File: src/rtl/if_stage_pkg.sv
// Constants and bundle types shared by the fetch stage and its helpers.
// Next-PC source encodings, the NOP word and the fetch exception code.
package if_stage_pkg;

    localparam logic [1:0] NPC_PC4 = 2'b00;
    localparam logic [1:0] NPC_BR  = 2'b01;
    localparam logic [1:0] NPC_J   = 2'b10;
    localparam logic [1:0] NPC_JR  = 2'b11;

    localparam logic [31:0] NOP_INSTR    = 32'h0000_0000;
    localparam logic [4:0]  EXC_ADEL     = 5'd4;
    localparam logic [31:0] PC_RESET_DEF = 32'h0000_3000;

    typedef struct packed {
        logic [31:0] instr;
        logic [31:0] pc;
        logic [31:0] pc8;
        logic        exc;
        logic [4:0]  excode;
    } if_id_t;

endpackage

File: src/rtl/if_stage_npc.sv
// Next-PC selection; redirect targets come from the instruction in D
// because the branch resolves there and the delay slot is already in F.
module npc
    import if_stage_pkg::*;
(
    input  logic [31:0] pc_F,
    input  logic [31:0] pc_D,
    input  logic [25:0] idx,
    input  logic [31:0] rs_D,
    input  logic [1:0]  npc_sel,
    input  logic        br_taken,
    output logic [31:0] next_pc
);

    logic [31:0] pc4;
    logic [31:0] br_target;
    logic [31:0] j_target;

    assign pc4       = pc_F + 32'd4;
    assign br_target = pc_D + 32'd4
                     + {{14{idx[15]}}, idx[15:0], 2'b00};
    assign j_target  = {pc_D[31:28], idx, 2'b00};

    always_comb begin
        next_pc = pc4;
        unique case (npc_sel)
            NPC_PC4: next_pc = pc4;
            NPC_BR:  next_pc = br_taken ? br_target : pc4;
            NPC_J:   next_pc = j_target;
            NPC_JR:  next_pc = rs_D;
        endcase
    end

endmodule

File: src/rtl/if_stage.sv
// Fetch stage: PC register, fetch-address fault check and IF/ID register.
// Redirects never flush IF/ID; stall freezes both PC and IF/ID.
module if_stage
    import if_stage_pkg::*;
#(
    parameter logic [31:0] PC_RESET = PC_RESET_DEF,
    parameter int          IM_WORDS = 1024
) (
    input  logic        clk,
    input  logic        reset,
    output logic [31:0] pc_F,
    input  logic [31:0] instr_F,
    input  logic        stall,
    input  logic        flush_D,
    input  logic [1:0]  npc_sel,
    input  logic        br_taken,
    input  logic [31:0] rs_D,
    output logic [31:0] instr_D,
    output logic [31:0] pc_D,
    output logic [31:0] pc8_D,
    output logic        exc_D,
    output logic [4:0]  excode_D
);

    // 33-bit end bound so a window touching 2^32 does not wrap
    localparam logic [32:0] PC_END =
        {1'b0, PC_RESET} + (33'(IM_WORDS) << 2);

    if_id_t      id_q;
    logic [31:0] next_pc;
    logic        fault;

    npc u_npc (
        .pc_F     (pc_F),
        .pc_D     (id_q.pc),
        .idx      (id_q.instr[25:0]),
        .rs_D     (rs_D),
        .npc_sel  (npc_sel),
        .br_taken (br_taken),
        .next_pc  (next_pc)
    );

    assign fault = (pc_F[1:0] != 2'b00)
                || (pc_F < PC_RESET)
                || ({1'b0, pc_F} >= PC_END);

    always_ff @(posedge clk or posedge reset) begin
        if (reset) begin
            pc_F        <= PC_RESET;
            id_q.instr  <= NOP_INSTR;
            id_q.pc     <= PC_RESET;
            id_q.pc8    <= PC_RESET + 32'd8;
            id_q.exc    <= 1'b0;
            id_q.excode <= 5'd0;
        end else if (!stall) begin
            pc_F     <= next_pc;
            id_q.pc  <= pc_F;
            id_q.pc8 <= pc_F + 32'd8;
            if (flush_D) begin
                id_q.instr  <= NOP_INSTR;
                id_q.exc    <= 1'b0;
                id_q.excode <= 5'd0;
            end else if (fault) begin
                id_q.instr  <= NOP_INSTR;
                id_q.exc    <= 1'b1;
                id_q.excode <= EXC_ADEL;
            end else begin
                id_q.instr  <= instr_F;
                id_q.exc    <= 1'b0;
                id_q.excode <= 5'd0;
            end
        end
    end

    assign instr_D  = id_q.instr;
    assign pc_D     = id_q.pc;
    assign pc8_D    = id_q.pc8;
    assign exc_D    = id_q.exc;
    assign excode_D = id_q.excode;

endmodule

File: config.mk
export PLATFORM = asap7
export DESIGN_NAME = if_stage
export DESIGN_NICKNAME = d
export VERILOG_FILES = /design/src/rtl/if_stage_pkg.sv /design/src/rtl/if_stage_npc.sv /design/src/rtl/if_stage.sv
export SDC_FILE = /design/constraint.sdc
export NUM_CORES = 1
export LEC_CHECK = 0
export CORE_MARGIN = 1
export CORE_UTILIZATION = 53
export CORNER = WC
export DETAILED_ROUTE_END_ITERATION = 10
export DONT_BUFFER_PORTS = 1
export HOLD_SLACK_MARGIN = 8.0
export PLACE_DENSITY = 0.73
export SETUP_SLACK_MARGIN = 5.0
export SYNTH_ARGS = -nofsm -noshare
export SYNTH_HDL_FRONTEND = slang
export SYNTH_HIERARCHICAL = 1
export SYNTH_MINIMUM_KEEP_SIZE = 0
export SYNTH_SLANG_ARGS = --single-unit
File: constraint.sdc
# times in ps, capacitances in fF
create_clock -name clk -period 960 [get_ports clk]
set_clock_uncertainty 10 [all_clocks]
set_input_delay 48 -clock clk [delete_from_list [all_inputs] [get_ports clk]]
set_output_delay 48 -clock clk [all_outputs]
set_load 3 [all_outputs]
# Yosys cells after proc, flatten, opt, wreduce, memory -nomap -nowiden
# Index checks and enable logic that the tools add are counted.
word_totals:
  latch_bits: 0
  mem_count: 0
  mem_bits_rw: 0
  mem_bits_ro: 0
  input_bits: 71
  ff_bits: 134
classes:
  n_div: 0
  bitwise_logic: 0
  n_mux: 6
  n_addsub: 4
  eq_ne: 3
  n_mul: 0
  n_lt_le_gt_ge: 2
  shifts: 0
  reduce_logical: 4
op_table:
  columns: ["operator", "n"]
  rows:
  - ["one-hot mux 32 bit (4 select lines)", 1]
  - ["2-to-1 mux 32 bit", 3]
  - ["adder 32 x 3 -> 32 bit (second input constant)", 2]
  - ["adder 32 bit", 1]
  - ["adder 32 x 4 -> 32 bit (second input constant)", 1]
  - ["greater-or-equal comparator 32 x 15 -> 1 bit (second input constant)", 1]
  - ["less-than comparator 32 x 14 -> 1 bit (second input constant)", 1]
  - ["2-to-1 mux 6 bit", 2]
  - ["== test 2 bit (second input constant)", 2]
  - ["== test 2 x 1 -> 1 bit (second input constant)", 1]
  - ["zero test 2 bit", 1]
  - ["logical OR 1 bit", 2]
  - ["nonzero test 2 bit", 1]

# Logic depth before layout (Yosys ltp)
# Gate-level depths: netlist of run 1.
depth:
  word_depth: 5
  ltp_mapped: 14
  depth_no_buf: 14

# Cells and area by module
# Netlist of run 1, hierarchy kept.
modules_own_cells:
  columns: ["module", "area_per_inst_um2", "cells_per_inst", "seq_area_each_um2", "n_inst"]
  rows:
  - ["if_stage", 87.334, 612, 47.764, 1]
  - ["npc", 64.516, 598, 0.000, 1]

# Worst setup path before layout of run 1
# OpenSTA, ideal clock, no wires.
synth_path:
  path_kind: "register to register"
  startpoint: "register id_q (netlist bit pc_D[3])"
  endpoint: "register pc_F[13]"
  slack_ps: 223.4
  setup_ps: 34.7
  path_stages_with_launch: 15
  arrival_time_ps: 691.9
  path_cell_list: "DFFASRHQNx1 INVx1 XOR2x2 OAI21x1 FAx1 AND3x1 OA21x2 AO221x1 AND4x1 NOR2x1 OAI22x1 XNOR2x2 OA211x2 NOR2x1 AO21x1"
synth_via:
  elab_chain_cells: 4
synth_lines:
  columns: ["item", "line", "source"]
  rows:
  - ["from (decl)", "if_stage.sv:29", "if_id_t id_q;"]
  - ["adder 32 x 3 -> 32 bit", "if_stage_npc.sv:20", "assign br_target = pc_D + 32'd4"]
  - ["adder 32 bit", "if_stage_npc.sv:21", "+ {{14{idx[15]}}, idx[15:0], 2'b00};"]
  - ["2-to-1 mux 32 bit", "if_stage_npc.sv:28", "NPC_BR: next_pc = br_taken ? br_target : pc4;"]
  - ["one-hot mux 32 bit (4 select lines)", "if_stage_npc.sv:26", "unique case (npc_sel)"]
  - ["named net next_pc[13]", "if_stage.sv:30", "logic [31:0] next_pc;"]
  - ["to (signal assigned)", "if_stage.sv:56", "pc_F <= next_pc;"]
  - ["to (decl)", "if_stage.sv:11", "output logic [31:0] pc_F,"]
# The timed path passes the listed nets, and every way through them passes these cells.
# A chain may end at the register's enable or synchronous reset.

# Worst setup path in the final report of run 1
# Ends and elaborated chain as after synthesis.

==> results, run 1 <==
- The flow ran to the end, and the final reports show no timing, DRC or antenna violations.
- Setup total negative slack on the finished layout was measured at 0 ps.
- The clock tree synthesis step divided the H-tree into 4 levels.
- The growth of design area from synthesis to finish is 13.6%.
- The worst hold path belongs to the class in -> async.
- For this run, design rule violations remaining after detail routing come to 0.
- The main combinational cell family by area after synthesis is simple AND/OR/NAND/NOR gates.
- The detail route stage leaves a number of antenna-violating nets equal to 0.
- Counting the buffers created by CTS gives 17.
- The HPWL after detailed placement is 2930 µm.
- Entering global routing, the biggest net connects 143 pins.
- The adder-cell share of the synthesized area is 0.0117.
- The cell count after synthesis is 1,210.
- The placeable core region is roughly 280 µm².
- The M4 wire length is 642 µm.
- The clock tree from TritonCTS is done.
- From bottom edge to top edge, the die measures ~19 µm.
- For this run, the total global-route usage over all layers was measured as 0.137.
- The number of core rows is 62.
- In this design, the critical path's most frequently occurring cell is NOR2x1.
- Of the total synthesized cell area, the portion taken by XOR and XNOR cells is 0.112.
- After detailed routing, the average wire length per cell comes to 2.68 µm.
- The area of the die is 358 µm².
- The number of standard cells in the layout, taps in and fillers out is 1,565.
- The ratio of final minimum period to clock period is 0.833.
- Dividing the synthesized area by the synthesized cell count gives 0.125 µm².
- The die is 18.9 µm wide.
- Traced cell by cell, the critical path runs through INVx1 -> XOR2x2 -> OAI21x1 -> FAx1 -> AND3x1 -> OA21x2 -> AO221x1 -> AND4x1 -> NOR2x1 -> OAI22x1 -> XNOR2x2 -> OA211x2 -> NOR2x1 -> AO21x1.
- The share of synthesized flip-flops with an asynchronous set or reset is 1.00.
- In this run the power density over the cells is about 2200 nW/µm².
- The number of antenna diodes is 0.
- The classification of the worst setup path is reg -> reg.
- The initial core utilization is 0.538.
- The total number of clock tree sinks is 126.
- In the final layout, the multi-input gates occupy 89.0 µm².
- The transition time at the pin with the least slew margin is between 200 and 250 ps.
- Synthesis inferred around 130 register bits.
- The endpoint kind of the worst setup timing path is a flop.
- The number of endpoints with negative hold slack in the final report is 0.
- The share of the synthesized area in compound gates (AO/OA/AOI/OAI) is 0.228.
- The via count of the first global-routing pass was 11,016.
- Clock latency on the worst-skew pair, taken at its later pin, is approximately 130 ps.
- The longest individual stage delay on the worst path is 99 ps.
- Along the worst path, the maximum fanout reaches 6.
- After detailed placement, the total cell area comes to roughly 150 µm².
- The post-synth design cell area is roughly 150 µm².
- The number of endpoints failing setup at the final stage is 0.
- The area of all placed cells without fillers is 172 µm².
- After detailed routing, the number of vias per cell comes to a little over 8.
- The worst path arrival time is between 800 and 900 ps.
- The static power due to leakage is 1.77 µW.
- The total overflow left after global routing is 0.
- The total I/O pin count is 205.
- For this run, the leading register cell type out of synthesis is DFFASRHQNx1.
- Derived from the worst setup path, the maximum achievable clock frequency is 1250 MHz.
- The buffer type at the clock tree root is BUFx4.
- Clock-pin slew was measured on the worst setup and hold paths at 24 ps.
- The critical path launch point type is a flop.
- The count of distinct cell types in the synthesized netlist is 50.
- Wires add up to around 4200 µm.
- The worst hold margin is 9.38 ps.
- The total number of vias is 12,709.
- The wire length of the first global-routing pass is 6210 µm.
- Setup repair after global routing left no endpoint under its margin.
- For this block, wires on M2 add up to 1360 µm.
- The sequential cell area is 47.8 µm².
- In this run the tightest slew margin relative to its limit is 0.254.
- The cell with the largest stage delay on the worst path is DFFASRHQNx1.
- The number of max-slew violations in the final report is 0.
- The tool flagged a number of max-cap violations equal to 0.
- In this run the deepest clock path goes through 2 buffers.
- The wire length on M3 is 2010 µm.
- The filler cells instantiated in the layout total ~1,500.
- The first-pass iteration count of the detailed router is 4.
- The clock period minus worst slack is approximately 800 ps.
- Of the total synthesized cell area, the portion taken by AND, OR, NAND and NOR gates is 0.234.
- After detailed placement, the design holds a cell count of 1,362.
- In the final design database the tool counted 1,500 nets.
- For the worst setup path, the data required time is 1043 ps.
- The share of layout cells above drive strength 1 is 0.376.
- The last weighted congestion value of the routability-driven placer is 0.659.
- The overall power is 381 µW.
- Across the VDD grid, the largest voltage drop is ~1000 µV.
- The share of the yosys chip area belonging to registers is 0.315.
- The Yosys step of the flow raised 33 warnings.
- The detailed router's first-iteration violation count is 540.
- Buffers placed on the I/O ports in this run total 0.
## cells in the mapped netlist (all sizes together) (2+ instances only)
master,n,share of area
DFFASRHQN,126,0.31
OR2,12,0.0069
OA33,2,0.0019
AOI21,37,0.028
MAJ,12,0.010
AO22,8,0.0069
AO21,122,0.070
OR5,6,0.0046
AND3,53,0.031
INV,161,0.046
NAND3,2,0.0021
AND5,10,0.012
OAI21,10,0.0077
AND2,124,0.072
OR3,34,0.020
AND4,21,0.014
AOI211,2,0.0023
AO221,21,0.020
NAND2,57,0.033
XNOR2,61,0.065
AOI221,3,0.0040
OA22,2,0.0019
NOR2,29,0.017
NOR3,6,0.0063
BUF,107,0.052
OR4,23,0.015
OA21,37,0.025
XOR2,45,0.048
OA211,25,0.019
AOI22,2,0.0019
AO32,43,0.033
## placed cells by master, fill, tap and decap left out, types with 8 or more instances in the layout
cell	Yosys	routed
INVx1	160	158
MAJx2	12	12
AOI21x1	37	37
OA21x2	37	37
OA211x2	25	25
AO22x1	8	8
XOR2x2	44	44
AO32x1	43	43
OR2x2	12	12
DFFASRHQNx1	126	126
NOR2x1	29	29
AND3x1	53	53
OR3x1	33	33
AND2x2	123	123
OR4x1	23	23
BUFx10	0	17
XNOR2x2	60	60
AO221x1	21	21
AND4x1	20	20
NAND2x1	56	56
TIEHIx1	1	126
AO21x1	121	121
OAI21x1	10	10
BUFx2	102	174
## final cells by class
cell class,count,area share
Multi-Input combinational cell,814,0.516
Inverter,161,0.0413
Clock buffer,19,0.0211
Timing Repair Buffer,178,0.0809
Sequential cell,126,0.277
Clock inverter,13,0.00989
Tap cell,124,0.0210
Tie cell,130,0.0330
## power breakdown
part	switching, µW	leakage (µW)	internal [µW]
Combinational	77.4	1.40	57.4
Clock	59.8	0.0965	68.2
Sequential	11.5	0.275	105
## sequential cells by signal, summed over array words and instances, names as in the netlist
| name | cells |
|---|---|
| instr_D | 32 |
| pc_D | 32 |
| pc_F | 32 |
| pc8_D | 29 |
| excode_D | 1 |
## critical path, delay by kind of cell, from the launching register on
family / cells / cell delay, ps
compound gates: 6 / 209
xor+xnor: 2 / 118
fa+ha+maj: 1 / 79
buf+inv: 1 / 65
flops: 1 / 99
simple gates: 4 / 183
## per-stage QoR
stage	util	setup slack [ps]
after global routing	0.612	139
after floorplan	-	119
after global placement	0.545	178
after detailed placement	0.545	167
after CTS	0.607	162
final	0.612	161
## what timing repair did
item                      in CTS  in global routing
hold buffers                 162                  7
hold endpoints to repair     174                 34
setup buffers                  0                  0
## cells by family (layout without fill, tap and decap cells)
logic type | after synthesis | count (layout)
DFF | 126 | 126
other | 2 | 130
xor gates and xnor gates | 106 | 106
adders and majority gates | 13 | 13
buffers and inverters | 268 | 371
AOI/OAI and AO/OA | 318 | 318
and+or+nand+nor | 377 | 377
## per-layer routing
| layer | vias to the layer above | GRT usage | share of wire |
|---|---|---|---|
| M6 | 6 | 0.00122 | 0.00095 |
| M7 | - | 0.00375 | 0.0033 |
| M1 | 4417 | - | - |
| M5 | 6 | 0.0352 | 0.040 |
| M4 | 172 | 0.0558 | 0.15 |
| M3 | 1167 | 0.274 | 0.48 |
| M2 | 6941 | 0.306 | 0.32 |
## final timing paths
check,from,endpoint,slack [ps],cells past startpoint
worst max-delay path,pc_D[3]$_DFFE_PP0N_,pc_F[13]$_DFFE_PP1N_,161,14
worst max register to register,pc_D[3]$_DFFE_PP0N_,pc_F[13]$_DFFE_PP1N_,161,14
max in group asynchronous,reset,pc_D[13]$_DFFE_PP1N_,783,5
worst min register to register,pc_D[29]$_DFFE_PP0N_,pc_D[29]$_DFFE_PP0N_,74,1
worst min-delay path,reset,pc8_D[31]$_DFFE_PP0N_,9,5
min in group clk,rs_D[8],pc_F[8]$_DFFE_PP0N_,16,4
(Power assumes the default switching activity.)
==> run 2, diff against run 1 <==
Clock period 960 ps to 760 ps, I/O delays scaled along.
==> results, run 2 (synthesis gave the netlist of run 1 again) <==
- The static power due to leakage is 1.86 µW.
- The area of all placed cells without fillers is 177 µm².
- In this run the cell area measured after placement is 157 µm².
- The leftover overflow at the end of global routing is 0.
- Across the run, the number of max-cap violations was 0.
- The initial utilization of the core area, before any placement, comes to 0.538.
- The endpoint kind of the worst setup timing path is a flop.
- The chip width is 18.9 µm.
- The number of nets with antenna violations after routing is 0.
- The transition time at the pin with the least slew margin is about 250 ps.
- The clock period minus worst slack is 735 ps.
- The number of antenna diodes in the final layout is 0.
- The total wire length after detailed routing is 4200 µm.
- The critical path is of the reg -> reg type.
- The overall die height is 18.9 µm.
- The first-pass iteration count of the detailed router is 4.
- The flow ran to the end, and the final reports show no timing, DRC or antenna violations.
- The startpoint identified for the worst hold timing path is npc_sel[0].
- In this run the power density over the cells is 2740 nW/µm².
- After floorplanning, the core was sized to cover 282 µm².
- Counting along the longest clock path gives a buffer depth of 2.
- The worst hold path depth is 4.
- Clock-pin slew was measured on the worst setup and hold paths at 23 ps.
- The largest net degree at the start of global routing is 143.
- The register-to-register setup slack is 25 ps.
- In this run the core area contains 62 standard-cell rows.
- Prior to clock tree synthesis, the placed netlist has a worst setup slack of 17.3 ps.
- At the end of routability-driven placement, the weighted congestion stood at around 0.63.
- The startpoint identified for the worst register-to-register timing path is pc_D[3]$_DFFE_PP0N_.
- The total half-perimeter wirelength after legalization and detailed placement is 2970 µm.
- The number of endpoints with negative hold slack in the final report is 0.
- The via count of the first global-routing pass came to 11,115.
- In the layout the commonest cells are BUFx2 (237), INVx1 (158), DFFASRHQNx1 (126), TIEHIx1 (126), AND2x2 (123).
- The detailed router's first-iteration violation count is 383.
- In the global route stage, overall resource usage came out at 0.138.
- Headroom to the max-slew limit came out at 0.232.
- Data on the critical path is required at its endpoint by 841 ps.
- The count of H-tree levels built during CTS is 4.
- The ratio of final minimum period to clock period is 0.967.
- The worst voltage drop across the vdd grid is 1480 µV.
- The number of max-slew violations in the final report was 0.
- The critical path goes through INVx1 -> XOR2x2 -> OAI21x1 -> FAx1 -> AND3x1 -> OA21x2 -> AO221x1 -> AND4x1 -> NOR2x2 -> OAI22x1 -> XNOR2x2 -> OA211x2 -> NOR2x1 -> AO21x1.
- The number of remaining DRC errors is 0.
- The worst reg2reg path endpoint is pc_F[13]$_DFFE_PP1N_.
- After layout, the worst setup slack is 25.4 ps.
- The routed length per placed instance is 2.58 µm.
- The growth of design area from synthesis to finish is 16.4%.
- Setup repair after global routing left no endpoint under its margin.
- The worst setup path is launched from a flop.
- The longest individual stage delay on the worst path is about 90 ps.
- The worst hold path terminates at pc_F[19]$_DFFE_PP0N_.
- slightly above 200 I/O pins were placed.
- The type of the worst min-delay path is in -> reg.
- For this design, the slowest cell found on the critical path is DFFASRHQNx1.
- Setup violations remaining at the end of the flow were counted as 0.
- The tree built by TritonCTS fans out to 126 sinks.
- The buffer type at the clock tree root is BUFx4.
- The number of nets in the final layout is 1,562.
- The total number of vias is 12,770.
- The area of the die is 358 µm².
- The clock tree from TritonCTS is done.
- The fraction of the core area covered by cells at the end of the flow is 0.627.
- In the final layout, the share of cells above drive strength 1 is 0.403.
- For this run, the top clock speed supported by timing is 1360 MHz.
- The summed negative setup slack over all endpoints is 0 ps.
- The overall power is 485 µW.
- The worst path arrival time is 816 ps.
- The clock latency at the later pin of the worst-skew pair is 127 ps.
- The first global-routing pass estimated between 6000 and 7000 µm of wire.
- Counting the buffers created by CTS gives 17.
- Buffers placed on the I/O ports in this run total 0.
- The library cell used most frequently in the layout, excluding fill and tap cells, is BUFx2.
- The highest net fanout along the worst path is 6.
- The layout filler cell count is around 1,500.
- The depth of the worst register-to-register path is 14.
- The via-per-instance ratio is 7.85.
[run 2: cell types whose count changed in the layout (fill, tap and decap cells not counted), sizes merged]
cell     previous run  this run
CKINVDC             2         1
BUF               197       261
INV               172       171
[run 2: layer usage]
| layer | routed length, µm | GRT usage |
|---|---|---|
| M2 | 1380 | 0.308 |
| M3 | 2030 | 0.279 |
| M4 | 650 | 0.0570 |
| M5 | 138 | 0.0310 |
| M6 | 2 | 0 |
| M7 | 0 | 0 |
[run 2: power by group]
part,internal [µW],switching (µW)
logic,77.4,101
clock network,87.7,71.3
registers,133,13.6
[run 2: area by class of cell]
class	instances	area, µm²	share of cell area
clock buffer	21	3.86	0.0219
clock inverter	11	1.22	0.00693
tap	124	3.62	0.0204
sequential	126	47.8	0.270
multi-input combinational	814	89.0	0.504
inverter	161	7.13	0.0403
timing repair buffer	240	18.5	0.105
tie	130	5.69	0.0322
[run 2: repair_timing]
item,in CTS,in global routing
endpoints found under the hold margin,200,34
setup buffers,0,1
hold buffers,174,7
endpoints found under the setup margin,0,5
[run 2: how the worst max path moves through the flow]
stage                             start                   end  slack (ps)  cells after the start
detailed placement  pc_D[3]$_DFFE_PP0N_  pc_F[13]$_DFFE_PP1N_          17                     14
floorplan           pc_D[3]$_DFFE_PP0N_  pc_F[13]$_DFFE_PP1N_          23                     14
global route        pc_D[3]$_DFFE_PP0N_  pc_F[25]$_DFFE_PP0N_          11                     14
CTS                 pc_D[3]$_DFFE_PP0N_  pc_F[13]$_DFFE_PP1N_          11                     14
finish              pc_D[3]$_DFFE_PP0N_  pc_F[13]$_DFFE_PP1N_          25                     14
global placement    pc_D[3]$_DFFE_PP0N_  pc_F[13]$_DFFE_PP1N_          27                     14
[run 2: per-stage QoR]
| stage | std cells | hold slack [ps] |
|---|---|---|
| after global placement | 1411 | 33.8 |
| after global routing | 1627 | 8.43 |
| after floorplan | 1338 | 40.6 |
| final | 1627 | 10.8 |
| after CTS | 1617 | 8.99 |
| after detailed placement | 1411 | 36.4 |
[run 2: critical path: cells and delay by family (launching register included)]
| family | cells | cell delay [ps] |
|---|---|---|
| xor gates and xnor gates | 2 | 121 |
| adders and majority gates | 1 | 63 |
| DFF | 1 | 92 |
| and+or+nand+nor | 4 | 178 |
| buffers and inverters | 1 | 31 |
| AOI/OAI and AO/OA | 6 | 202 |
==> run 3, diff against run 2 <==
Settings changed: PLACE_DENSITY 0.73 to 0.77.
==> results, run 3 (synthesis gave the netlist of run 1 again) <==
- Across every metal layer, demand over resource in global routing totals 0.140.
- The die covers 358 µm².
- The total wire length after detailed routing is between 4000 and 5000 µm.
- The detail route stage leaves a number of antenna-violating nets equal to 0.
- On the final layout, the worst hold slack is just under 8 ps.
- The routed length per placed instance is ~2.6 µm.
- The power density over the cells is between 2000 and 3000 nW/µm².
- The fraction of the core area covered by cells at the end of the flow is 0.626.
- The via-per-instance ratio is about 8.
- The endpoint kind of the worst setup timing path is a flop.
- The total number of clock tree sinks is 126.
- Before antenna repair, the detailed router went through 4 iterations.
- The buffer type at the clock tree root is BUFx4.
- The number of remaining DRC errors is 0.
- The worst pin sits at a relative slew slack of 0.268.
- The floorplan has 62 rows.
- In this run the worst hold path is classified as in -> reg.
- For this block, the initial DRC count from the detailed router was 397.
- The number of endpoints with negative hold slack in the final report came to 0.
- The H-tree was split into 4 levels.
- The clock period minus worst slack is 736 ps.
- The initial core utilization is 0.538.
- The number of max-slew violations in the final report is 0.
- The largest net degree at the start of global routing is 143.
- Setup repair after global routing left no endpoint under its margin.
- Routability-driven placement finished with a final weighted congestion of 0.641.
- The total number of vias is 12,984.
- Max-cap violations in this run came to 0.
- The number of buffers created by CTS is 17.
- In the layout the commonest cells are BUFx2 (243), INVx1 (158), DFFASRHQNx1 (126), TIEHIx1 (126), AND2x2 (123).
- Of the available clock period, the critical path in the final layout requires 0.968.
- In the final layout, the share of cells above drive strength 1 is 0.405.
- Data arrives at the worst endpoint at 816 ps.
- After clock tree synthesis, the clock-pin slew on the worst setup and hold paths is 24 ps.
- The summed negative setup slack over all endpoints is 0 ps.
- The critical path required time is about 840 ps.
- The worst voltage drop across the vdd grid is ~1400 µV.
- In this run the tool buffered the top-level ports with 0 buffer cells.
- The flow ran to the end, and the final reports show no timing, DRC or antenna violations.
- The startpoint of the lowest-slack register-to-register path is pc_D[3]$_DFFE_PP0N_.
- The total I/O pin count is 205.
- The repair_antennas step left the layout with diodes totalling 0.
- The number of endpoints failing setup at the final stage is 0.
- Along the worst path, the maximum fanout reaches 4.
- The maximum operating frequency is 1360 MHz.
- The total half-perimeter wirelength after legalization and detailed placement is 2990 µm.
- The die is 18.9 µm tall.
- The beginning of the critical path is pc_D[3]$_DFFE_PP0N_.
- The number of nets in the final layout is 1,566.
- STA classifies the critical path startpoint as a flop.
- The static power due to leakage is 1.86 µW.
- The buffer levels on the longest clock path is 2.
- The worst hold path begins at stall.
- TritonCTS built the clock tree.
- The via count of the first global-routing pass is 11,276.
- The total overflow left after global routing is 0.
- The wire length of the first global-routing pass is approximately 6300 µm.
- The clock latency at the later pin of the worst-skew pair is about 130 ps.
- The chip width is roughly 19 µm.
- The core region is roughly 280 µm².
- The transition time at the pin with the least slew margin is 234 ps.
- The most frequent standard cell in the layout excluding fill and tap cells is BUFx2.
- Compared with the post-synthesis result, the final layout area differs by 16.4%.
- The classification of the worst setup path is reg -> reg.
[run 3: changes by cell type in the layout (fill, tap and decap cells not counted), sizes merged]
cell     delta
BUF         +8
CKINVDC     -1
INV         -3
[run 3: repair_timing]
item,4_1_cts,5_1_grt
setup endpoints to repair,0,6
setup buffers,0,1
hold buffers,182,6
endpoints found under the hold margin,197,21
[run 3: report_power, final]
group / internal, µW / total (µW) / switching (µW)
sequential: 133 / 147 / 14.4
clock: 96.4 / 165 / 68.3
combinational: 77.4 / 180 / 101
[run 3: worst paths after layout]
kind / to / slack [ps] / depth (start not counted)
setup / recovery: pc_F[25]$_DFFE_PP0N_ / 24 / 15
hold / removal: pc_D[14]$_DFFE_PP0N_ / 8 / 3
setup reg to reg: pc_F[25]$_DFFE_PP0N_ / 24 / 15
hold reg to reg: pc_D[22]$_DFFE_PP0N_ / 73 / 1
max in group asynchronous: pc_F[13]$_DFFE_PP1N_ / 611 / 5
min in group asynchronous: instr_D[19]$_DFFE_PP0N_ / 21 / 5
[run 3: worst max-delay path, stage by stage (launching register included)]
cell and delay (ps):
DFFASRHQNx1 99, INVx1 30, XOR2x2 50, OAI21x1 19, FAx1 34, BUFx3 40, AND3x1 27, OA21x2 35
AO221x1 57, AND4x2 44, OA211x2 57, OR3x1 52, AO21x1 38, XOR2x2 49, AO21x1 27, AO21x1 28
[run 3: per-layer routing]
metal | GRT usage | up-vias | routed length [µm]
M5 | 0.0293 | 0 | 134
M7 | 0 | - | 0
M4 | 0.0589 | 173 | 662
M6 | 0 | 0 | 0
M3 | 0.285 | 1257 | 2110
M1 | - | 4547 | -
M2 | 0.310 | 7007 | 1390
[run 3: area by class of cell]
| cell class | count | area, µm² |
|---|---|---|
| sequential | 126 | 47.8 |
| tie | 130 | 5.69 |
| inverter | 161 | 7.13 |
| timing repair buffer | 244 | 18.4 |
| fill | 1381 | 105 |
| multi-input combinational | 814 | 89.1 |
| clock buffer | 25 | 4.45 |
| clock inverter | 7 | 0.612 |
| tap | 124 | 3.62 |
[run 3: metrics by stage]
step	setup slack (ps)	instances	power, µW	instance area (µm²)
after detailed placement	14.9	1409	310	157
after floorplan	23.4	1338	291	157
after global routing	4.36	1631	504	177
after CTS	9.24	1623	487	176
final	24.1	1631	492	177
after global placement	30.8	1409	308	157
